File: config.mk
export PLATFORM = asap7
export DESIGN_NAME = l2_req_arbiter
export DESIGN_NICKNAME = d
export VERILOG_FILES = /design/src/rtl/l2_req_arbiter_pkg.sv /design/src/rtl/l2_req_arbiter_rr_arb2.sv /design/src/rtl/l2_req_arbiter.sv
export SDC_FILE = /design/constraint.sdc
export NUM_CORES = 1
export LEC_CHECK = 0
export BUFFER_PORTS_ARGS = -buffer_cell BUFx3_ASAP7_75t_R
export CORE_MARGIN = 0.5
export CORE_UTILIZATION = 25
export CORNER = TC
export CTS_BUF_LIST = BUFx16f_ASAP7_75t_R
export CTS_CLUSTER_DIAMETER = 40
export CTS_CLUSTER_SIZE = 14
export DETAILED_ROUTE_END_ITERATION = 8
export PLACE_DENSITY = 0.47
export RECOVER_POWER = 100
export SYNTH_ARGS = -nofsm -noshare
export SYNTH_HDL_FRONTEND = slang
export SYNTH_SLANG_ARGS = --single-unit
File: constraint.sdc
# times in ps, capacitances in fF
create_clock -name clk -period 635 [get_ports clk]
set_input_delay 127 -clock clk [delete_from_list [all_inputs] [get_ports clk]]
set_output_delay 127 -clock clk [all_outputs]
set_load 2 [all_outputs]
File: src/rtl/l2_req_arbiter_pkg.sv
// Shared widths, client indices and FSM state encoding for the L2 request front end.
package l2_req_arbiter_pkg;

  localparam int unsigned L2_ADDR_W = 28;
  localparam int unsigned L2_DATA_W = 128;

  // Client slots in the request/grant vectors
  localparam int unsigned CLI_I = 0;
  localparam int unsigned CLI_D = 1;

  typedef enum logic [1:0] {
    ST_IDLE   = 2'd0,
    ST_BUSY_I = 2'd1,
    ST_BUSY_D = 2'd2,
    ST_RESP   = 2'd3
  } state_t;

endpackage

File: src/rtl/l2_req_arbiter_rr_arb2.sv
// Two-way round-robin picker; the pointer only moves when both clients contend.
module l2_req_arbiter_rr_arb2 (
  input  logic       clk,
  input  logic       rst,
  input  logic [1:0] req,
  input  logic       en,
  output logic [1:0] gnt
);

  // ptr = 0 favours req[0], ptr = 1 favours req[1]
  logic ptr;

  always_comb begin
    gnt = 2'b00;
    case (req)
      2'b01:   gnt = 2'b01;
      2'b10:   gnt = 2'b10;
      2'b11:   gnt = ptr ? 2'b10 : 2'b01;
      default: gnt = 2'b00;
    endcase
  end

  always_ff @(posedge clk) begin
    if (rst) begin
      ptr <= 1'b0;
    end else if (en && (req == 2'b11)) begin
      ptr <= ~ptr;
    end
  end

endmodule

File: src/rtl/l2_req_arbiter.sv
// Merges I-cache and D-cache block misses/write-backs onto a single L2 port,
// one outstanding transaction at a time, with registered completion pulses.
module l2_req_arbiter
  import l2_req_arbiter_pkg::*;
#(
  parameter int unsigned ADDR_W = L2_ADDR_W,
  parameter int unsigned DATA_W = L2_DATA_W
) (
  input  logic              clk,
  input  logic              proc_reset,
  input  logic              i_read,
  input  logic [ADDR_W-1:0] i_addr,
  output logic [DATA_W-1:0] i_rdata,
  output logic              i_ready,
  input  logic              d_read,
  input  logic              d_write,
  input  logic [ADDR_W-1:0] d_addr,
  input  logic [DATA_W-1:0] d_wdata,
  output logic [DATA_W-1:0] d_rdata,
  output logic              d_ready,
  output logic              l2_read,
  output logic              l2_write,
  output logic [ADDR_W-1:0] l2_addr,
  output logic [DATA_W-1:0] l2_wdata,
  input  logic [DATA_W-1:0] l2_rdata,
  input  logic              l2_ready
);

  state_t     state;
  logic [1:0] mask;
  logic [1:0] req;
  logic [1:0] gnt;
  logic       arb_en;

  // The client served last is still requesting during the first IDLE cycle
  assign req    = {d_read | d_write, i_read} & ~mask;
  assign arb_en = (state == ST_IDLE);

  l2_req_arbiter_rr_arb2 u_rr_arb2 (
    .clk (clk),
    .rst (proc_reset),
    .req (req),
    .en  (arb_en),
    .gnt (gnt)
  );

  always_ff @(posedge clk) begin
    if (proc_reset) begin
      state    <= ST_IDLE;
      mask     <= 2'b00;
      i_ready  <= 1'b0;
      d_ready  <= 1'b0;
      l2_read  <= 1'b0;
      l2_write <= 1'b0;
      l2_addr  <= '0;
      l2_wdata <= '0;
      i_rdata  <= '0;
      d_rdata  <= '0;
    end else begin
      i_ready <= 1'b0;
      d_ready <= 1'b0;
      unique case (state)
        ST_IDLE: begin
          mask <= 2'b00;
          if (gnt[CLI_I]) begin
            state    <= ST_BUSY_I;
            l2_read  <= 1'b1;
            l2_write <= 1'b0;
            l2_addr  <= i_addr;
          end else if (gnt[CLI_D]) begin
            // A write-back takes precedence over a read raised alongside it
            state    <= ST_BUSY_D;
            l2_read  <= ~d_write;
            l2_write <= d_write;
            l2_addr  <= d_addr;
            l2_wdata <= d_wdata;
          end
        end
        ST_BUSY_I: begin
          if (l2_ready) begin
            state    <= ST_RESP;
            i_rdata  <= l2_rdata;
            i_ready  <= 1'b1;
            l2_read  <= 1'b0;
            l2_write <= 1'b0;
            mask     <= 2'b01;
          end
        end
        ST_BUSY_D: begin
          if (l2_ready) begin
            state    <= ST_RESP;
            d_rdata  <= l2_rdata;
            d_ready  <= 1'b1;
            l2_read  <= 1'b0;
            l2_write <= 1'b0;
            mask     <= 2'b10;
          end
        end
        ST_RESP: begin
          state <= ST_IDLE;
        end
      endcase
    end
  end

endmodule
==> flow_summary_export.csv, run 1 <==
group,metric,value,unit
sta,fin_crit_sh,71.5,%
pwr,p_total,2.39,mW
sta,max_freq,2.20,GHz
sta,final_hold_viol_count,0,
logic_synthesis,syn_area,248,µm²
cells_and_area,drive_gt1_share,54.1,%
logic_synthesis,ys.flop_type,"DFFHQNx1",
critical_path,cpMaxStageDelayCell,"AO21x1",
detailed_routing,drc_errors,0,
logic_synthesis,synthCells,1908,
critical_path,arrival,516,ps
pwr,max-vdd-ir-drop,2650,µV
floorplanning,fp.dieW,32.5,µm
logic_synthesis,synth_fp_nets,2226,
logic_synthesis,post_synth.cell_area_avg,0.130,µm²
floorplanning,fp.dieH,32.5,µm
global_routing,grt_usage,8.17,%
sta,fin_crit,454,ps
pwr,p_leak,307,nW
logic_synthesis,async_reset_ff_share,0,%
sta,rsz0062_at_grt,"no",
clocking,cts_tree,"built",
clocking,clkLatencyLatePin,79,ps
detailed_routing,wl_per_cell,2.61,µm
detailed_routing,drt-m2-wl,2800,µm
cells_and_area,area_growth,27.5,%
min_path,hp-class,"input pin to flop",
floorplanning,rows,116,
clocking,postCtsHoldBufs,0,
logic_synthesis,synthTopCellsByArea,"DFFHQNx1 49%, OA211x2 21%, NAND2x1 10%, INVx1 7.4%, OR2x2 4.5%",
floorplanning,io_pins,734,
cells_and_area,insertedDiodeCount,0,
critical_path,critPathMaxStageDelay,159,ps
run,drv_cap,0,
sta,finalWorstSetupSlack,181,ps
detailed_routing,vias,19200,
pwr,power_per_cell_area,7550,mW/mm²
critical_path,crit_type,"input pin to flop",
logic_synthesis,yosys.area.top_type,"DFFHQNx1",
placement,place_ws,195,ps
logic_synthesis,yosysSeqAreaShare,49.4,%
outcome,violations,"max-slew violations",
outcome,outcome,"finished, violations left",
clocking,cts.sinks,421,
global_routing,grt_pass1_vias,17900,
sta,tns,0,ps
critical_path,cp-start-kind,"input pin",
clocking,clk_pin_slew_worst_paths,13,ps
global_routing,grt_max_degree,125,
clocking,cts_buffers,36,
detailed_routing,vias_per_cell,6.74,
critical_path,cp-end-kind,"flop",
detailed_routing,wirelength,7430,µm
global_routing,grt_pass1_wl,10800,µm
placement,io_buffers,733,
sta,setup_viol,0,
logic_synthesis,synth.most_common_cell,"OA211x2",
global_routing,grt_overflow_total,0,
placement,dp_cells,2806,
logic_synthesis,synth_top_cell_area_share,49.4,%
cells_and_area,nets,2871,
sta,final.setup_skew,9.31,ps
floorplanning,initial_core_util,25.2,%
detailed_routing,dr_wl_m3,3020,µm
clocking,root_buffer,"BUFx16f",
sta,slew_headroom,-22.2,%
critical_path,crit_fanout,38,
logic_synthesis,ys_types,22,
detailed_routing,firstDrtPassIters,4,
sta,tightest_slew,391,ps
detailed_routing,m4WireLength,1080,µm
logic_synthesis,ys_warn_count,1,
cells_and_area,design_area,317,µm²
placement,hpwlAfterDp,5460,µm
placement,placed_cell_area,310,µm²
clocking,post-cts-setup-buffer-count,0,
placement,gp_congestion,0.585,
logic_synthesis,ys_ff_latch,421,
clocking,cts_resized,0,
floorplanning,die-area,0.00106,mm²
cells_and_area,final_cells,2847,
clocking,h-tree-depth,2,
logic_synthesis,synth_top_cells_by_count,"440 x OA211x2, 421 x DFFHQNx1, 420 x INVx1",
critical_path,cp_cell_sequence,"BUFx2 -> OAI21x1 -> AO21x1 -> BUFx2 -> NAND2x1 -> OA211x2",
sta,maxSlewViolCount,118,
clocking,clk_path_buf_depth,3,
sta,hold_slack,72.4,ps
detailed_routing,drtIter0Drc,396,
detailed_routing,postRouteAntennaNets,0,
critical_path,worst_path_most_repeated_cell,"BUFx2",
cells_and_area,post-route-util,32.2,%
floorplanning,coreArea,984,µm²
critical_path,crit_required,697,ps
detailed_routing,highest_layer,"M5",
## cell type report
class | instances | area, µm²
multi-input cells | 915 | 93.4
fillers | 4778 | 668
clock inverters | 3 | 0.773
well taps | 291 | 8.49
flip-flops and latches | 421 | 123
repair buffers | 759 | 60.6
inverters | 420 | 18.4
clock buffers | 38 | 12.2
## flip-flops by register name (all words and copies together), names as in the netlist
signal         flops
i_rdata          128
l2_wdata         128
l2_read            1
state              2
d_rdata          128
mask               2
i_ready            1
u_rr_arb2.ptr      1
d_ready            1
l2_write           1
l2_addr           28
## routing by layer
metal	GRT usage, %	up-vias
M1	-	7378
M2	17.4	9954
M6	0	0
M3	13.8	1387
M7	0	-
M4	5.74	468
M5	3.85	0
## logic make-up after synthesis
kind of cell | after synthesis | synth area share (%)
AOI/OAI and AO/OA | 483 | 22.3
xor gates and xnor gates | 1 | 0.0646
buffers and inverters | 572 | 13.0
DFF | 421 | 49.4
and+or+nand+nor | 431 | 15.3
## power breakdown
part,internal [mW],switching (mW),leakage (nW),total (mW)
sequential,0.976,0.0582,94.1,1.03
combinational,0.321,0.314,193,0.636
clock,0.414,0.306,20.0,0.720
## final timing paths
| kind | startpoint | slack, ps | endpoint | cells after the start |
|---|---|---|---|---|
| worst max-delay path | d_write | 181 | l2_addr[9] | 6 |
| worst min-delay path | proc_reset | 72 | state[0] | 2 |
| worst max register to register | mask[1] | 213 | l2_addr[9] | 5 |
| worst min register to register | l2_wdata[44] | 76 | l2_wdata[44] | 2 |
## cells in the final DEF, fill, tap and decap left out, drive strengths merged, types with 7 or more instances in the layout
cell,instances
BUF,797
OA211,440
DFFHQN,421
INV,421
NAND2,286
OR2,128
AO21,32
OA21,7
## critical path, delay by kind of cell
| kind | cells | cell delay (ps) |
|---|---|---|
| compound gates | 3 | 252 |
| buf+inv | 2 | 111 |
| simple gates | 1 | 15 |
No activity file was read; power rests on OpenSTA's default activity.
==> run 2: changes to the inputs <==
==> constraint.sdc (replaced) <==
# times in ps, capacitances in fF
create_clock -name clk -period 460 [get_ports clk]
set_input_delay 92 -clock clk [delete_from_list [all_inputs] [get_ports clk]]
set_output_delay 92 -clock clk [all_outputs]
set_load 2 [all_outputs]
==> run 2 against run 1 <==
  * The flow now finishes without violations
  * Clock skew down 0.71 ps
  * Global-route usage down 0.066 points
  * Via count about the same
  * Non-clock buffer count up 12
  * Die area unchanged
  * Critical path type is now flop to flop
  * Largest power group unchanged
  * Highest routed layer unchanged
==> flow_summary_export.csv, run 2 (synthesis results as in run 1) <==
group,metric,value,unit
detailed_routing,drc_errors,0,
cells_and_area,layout_common_cells,"440 x OA211x2, 436 x BUFx2, 421 x DFFHQNx1",
sta,maxSlewViolCount,0,
placement,place_ws,102,ps
detailed_routing,vias_per_cell,6.71,
global_routing,grt_max_degree,86,
clocking,cts_tree,"built",
placement,io_buffers,733,
sta,fin_crit_sh,83.6,%
global_routing,grt_overflow_total,0,
critical_path,crit_required,519,ps
cells_and_area,nets,2883,
sta,tns,0,ps
min_path,hp-class,"input pin to flop",
cells_and_area,final_common_cell,"OA211x2",
floorplanning,fp.dieH,32.5,µm
floorplanning,rows,116,
cells_and_area,insertedDiodeCount,0,
run,drv_cap,0,
global_routing,grt_pass1_wl,10700,µm
sta,finalWorstSetupSlack,75.4,ps
clocking,h-tree-depth,2,
critical_path,cp_top_family,"buffers and inverters",
detailed_routing,drtIter0Drc,424,
sta,max_freq,2.60,GHz
sta,rsz0062_at_grt,"no",
cells_and_area,drive_gt1_share,54.3,%
global_routing,grt_pass1_vias,17900,
pwr,power_per_cell_area,10400,mW/mm²
detailed_routing,firstDrtPassIters,4,
clocking,cts_buffers,36,
cells_and_area,area_growth,27.9,%
placement,gp_congestion,0.585,
clocking,post-cts-setup-buffer-count,0,
critical_path,crit_fanout,49,
floorplanning,die-area,0.00106,mm²
floorplanning,io_pins,734,
global_routing,grt_usage,8.10,%
critical_path,critPathMaxStageDelay,104,ps
critical_path,crit_buf_inv,2,
clocking,cts_resized,0,
cells_and_area,top_regs,"d_rdata x128, i_rdata x128, l2_wdata x128",
clocking,root_buffer,"BUFx16f",
detailed_routing,wl_per_cell,2.59,µm
outcome,outcome,"finished clean",
clocking,clk_pin_slew_worst_paths,13,ps
pwr,max-vdd-ir-drop,3070,µV
cells_and_area,fillers,4802,
critical_path,cp_cell_sequence,"INVx1 -> OR3x1 -> BUFx2 -> NAND2x1 -> OA211x2",
placement,hpwlAfterDp,5520,µm
critical_path,cp-start-kind,"flop",
sta,final.setup_skew,8.60,ps
sta,slew_headroom,14.5,%
sta,final_hold_viol_count,0,
floorplanning,initial_core_util,25.2,%
detailed_routing,postRouteAntennaNets,0,
critical_path,arrival,443,ps
pwr,p_leak,308,nW
critical_path,cp-end-kind,"flop",
clocking,postCtsHoldBufs,0,
pwr,p_total,3.30,mW
critical_path,cpMaxStageDelayCell,"BUFx2",
critical_path,crit_type,"flop to flop",
clocking,cts.sinks,421,
sta,setup_viol,0,
floorplanning,fp.dieW,32.5,µm
sta,tightest_slew,274,ps
detailed_routing,vias,19200,
floorplanning,coreArea,984,µm²
clocking,clkLatencyLatePin,78,ps
detailed_routing,wirelength,7400,µm
sta,fin_crit,385,ps
clocking,clk_path_buf_depth,3,
[run 2: through the flow]
stage | std cells | util [%] | cell area [µm²] | hold WS [ps]
after global placement | 2818 | 31.6 | 311 | 75.7
after floorplan | 1908 | - | 248 | 74.8
after detailed placement | 2818 | 31.6 | 311 | 75.6
final | 2859 | 32.3 | 318 | 35.2
after global routing | 2859 | 32.3 | 318 | 26.7
after CTS | 2859 | 33.0 | 324 | 24.6
[run 2: path summary, 6_finish.rpt]
| path | from | to | slack [ps] | cells past startpoint |
|---|---|---|---|---|
| hold / removal | proc_reset | state[0] | 35 | 2 |
| setup / recovery | state[1] | i_rdata[28] | 75 | 5 |
| setup reg to reg | state[1] | i_rdata[28] | 75 | 5 |
| hold reg to reg | l2_wdata[91] | l2_wdata[91] | 76 | 2 |
[run 2: layout make-up]
class	count	area (µm²)	share of cell area (%)
Timing Repair Buffer	771	61.7	19.4
Sequential cell	421	123	38.6
Clock inverter	3	0.773	0.243
Multi-Input combinational cell	915	93.4	29.4
Clock buffer	38	12.2	3.84
Inverter	420	18.4	5.80
Tap cell	291	8.49	2.67
[run 2: report_power, final]
part | internal (mW) | switching, mW | total (mW)
Sequential | 1.35 | 0.0801 | 1.43
Combinational | 0.444 | 0.434 | 0.878
Clock | 0.572 | 0.423 | 0.994
Total | 2.36 | 0.937 | 3.30
[run 2: routing by layer]
metal | share of wire, % | wire, µm | up-vias | global-route usage (%)
M2 | 39 | 2910 | 10000 | 18.0
M1 | - | - | 7402 | -
M4 | 12 | 910 | 469 | 4.75
M5 | 8.2 | 610 | 0 | 4.20
M6 | 0 | 0 | 0 | 0
M7 | 0 | 0 | - | 0
M3 | 40 | 2960 | 1272 | 13.5
==> run 3: changes to the inputs <==
--- a/config.mk
+++ b/config.mk
@@ -13,7 +13,7 @@
 export CTS_CLUSTER_DIAMETER = 40
 export CTS_CLUSTER_SIZE = 14
 export DETAILED_ROUTE_END_ITERATION = 8
-export PLACE_DENSITY = 0.47
+export PLACE_DENSITY = 0.49
 export RECOVER_POWER = 100
 export SYNTH_ARGS = -nofsm -noshare
 export SYNTH_HDL_FRONTEND = slang
==> constraint.sdc (replaced) <==
# times in ps, capacitances in fF
create_clock -name clk -period 308 [get_ports clk]
set_input_delay 61.6 -clock clk [delete_from_list [all_inputs] [get_ports clk]]
set_output_delay 61.6 -clock clk [all_outputs]
set_load 2 [all_outputs]
==> run 3 against run 2 <==
  * Die area unchanged
  * Largest power group unchanged
  * Power increased by 48%
  * Flip-flop and latch count stayed put
  * Highest routed layer unchanged
==> flow_summary_export.csv, run 3 (synthesis results as in run 1) <==
group,metric,value,unit
cells_and_area,nets,2903,
sta,slew_headroom,58.0,%
clocking,clkLatencyLatePin,76,ps
clocking,clk_pin_slew_worst_paths,14,ps
min_path,min_to,"i_rdata[92]",
clocking,cts_buffers,36,
cells_and_area,layout_common_cells,"440 x OA211x2, 433 x BUFx2, 421 x DFFHQNx1",
placement,placed_cell_area,314,µm²
outcome,outcome,"finished clean",
global_routing,grt_pass1_vias,18200,
clocking,clk_path_buf_depth,3,
floorplanning,fp.dieH,32.5,µm
floorplanning,io_pins,734,
critical_path,critPathMaxStageDelay,61,ps
cells_and_area,insertedDiodeCount,0,
critical_path,r2r_cells,6,
cells_and_area,area_growth,28.7,%
global_routing,grtUsagem3,13.7,%
detailed_routing,vias,19200,
global_routing,grt_max_degree,66,
min_path,hold_depth,2,
placement,hpwlAfterDp,5490,µm
critical_path,cp-start-kind,"flop",
clocking,root_buffer,"BUFx16f",
sta,maxSlewViolCount,0,
critical_path,arrival,346,ps
sta,setup_viol,0,
global_routing,grt.busiest_layer,"M2",
detailed_routing,wl_per_cell,2.53,µm
run,drv_cap,0,
critical_path,cp-end-kind,"flop",
critical_path,cpMaxStageDelayCell,"DFFHQNx1",
floorplanning,coreArea,984,µm²
sta,hold_slack,14.7,ps
cells_and_area,design_area,320,µm²
critical_path,crit_buf_inv,2,
pwr,p_total,4.90,mW
pwr,p_leak,312,nW
detailed_routing,wirelength,7270,µm
critical_path,crit_required,368,ps
placement,io_buffers,733,
cells_and_area,top_regs,"d_rdata x128, i_rdata x128, l2_wdata x128",
global_routing,grt_overflow_total,0,
sta,final.setup_skew,7.23,ps
sta,max_freq,3.50,GHz
critical_path,crit_fanout,50,
global_routing,gr-usage-m4,5.26,%
detailed_routing,drtIter0Drc,381,
detailed_routing,postRouteAntennaNets,0,
pwr,power_per_cell_area,15300,mW/mm²
floorplanning,fp.dieW,32.5,µm
sta,fin_crit,286,ps
floorplanning,rows,116,
critical_path,crit_type,"flop to flop",
floorplanning,die-area,0.00106,mm²
min_path,min_from,"l2_rdata[92]",
sta,final_hold_viol_count,0,
floorplanning,initial_core_util,25.2,%
sta,tightest_slew,134,ps
pwr,max-vdd-ir-drop,4740,µV
global_routing,grt_usage,7.99,%
critical_path,r2r_start,"mask[1]",
cells_and_area,final_common_cell,"OA211x2",
clocking,h-tree-depth,2,
critical_path,r2r-end,"l2_addr[18]",
cells_and_area,post-route-util,32.5,%
sta,fin_crit_sh,92.8,%
clocking,cts.sinks,421,
cells_and_area,drive_gt1_share,54.6,%
detailed_routing,firstDrtPassIters,4,
global_routing,grt.m2_usage,17.1,%
detailed_routing,drc_errors,0,
global_routing,grt_pass1_wl,10700,µm
sta,tns,0,ps
placement,gp_congestion,0.582,
detailed_routing,vias_per_cell,6.67,
critical_path,reg2reg_slack,22,ps
critical_path,cp_cell_sequence,"OAI21x1 -> BUFx6f -> AO21x2 -> BUFx4f -> NAND2x1 -> OA211x2",
sta,rsz0062_at_grt,"no",
clocking,cts_tree,"built",
min_path,hp-class,"input pin to flop",
critical_path,cp_top_family,"compound AO/OA/AOI/OAI gates",
[run 3: cell count changes in the layout (fill, tap and decap cells not counted), sizes merged]
cell	delta
BUF	+18
INV	+1
[run 3: how the worst max path moves through the flow]
stage	startpoint	to	slack, ps	depth (start not counted)
floorplan	state[1]	i_rdata[64]	57	7
global placement	i_read	l2_wdata[34]	32	6
detailed placement	i_read	l2_wdata[43]	29	6
CTS	state[0]	d_rdata[81]	32	6
global route	state[0]	l2_wdata[80]	10	5
finish	mask[1]	l2_addr[18]	22	6
[run 3: timing repair]
action / CTS / global route
setup buffers: 0 / 0
resized for setup: 0 / 0
hold buffers: 1 / 0
hold endpoints to repair: 3 / 0
[run 3: where the power goes]
| group | switching, mW | total [mW] | internal [mW] | leakage, nW |
|---|---|---|---|---|
| logic | 0.652 | 1.32 | 0.671 | 199 |
| registers | 0.118 | 2.13 | 2.01 | 94.1 |
| clock network | 0.628 | 1.44 | 0.813 | 19.2 |
| total | 1.40 | 4.90 | 3.50 | 312 |
[run 3: metal layers]
metal,wire length (µm),vias up
M6,0,0
M4,1000,477
M2,2750,9902
M7,0,-
M1,-,7441
M5,540,0
M3,2980,1364
[run 3: layout make-up]
type | instances | area, µm²
Clock buffer | 36 | 11.5
Clock inverter | 4 | 0.919
Fill cell | 4767 | 665
Inverter | 420 | 18.4
Multi-Input combinational cell | 915 | 93.4
Sequential cell | 421 | 123
Tap cell | 291 | 8.49
Timing Repair Buffer | 791 | 64.1
[run 3: worst register-to-register path: stages, from the launching register on]
cell and delay (ps):
DFFHQNx1 61, OAI21x1 21, BUFx6f 29, AO21x2 37, BUFx4f 42, NAND2x1 51
OA211x2 30
[run 3: through the flow]
| stage | setup slack (ps) | cells |
|---|---|---|
| final | 22.1 | 2878 |
| after global routing | 9.61 | 2878 |
| after global placement | 31.8 | 2837 |
| after detailed placement | 28.9 | 2837 |
| after CTS | 32.0 | 2878 |
| after floorplan | 57.5 | 1908 |
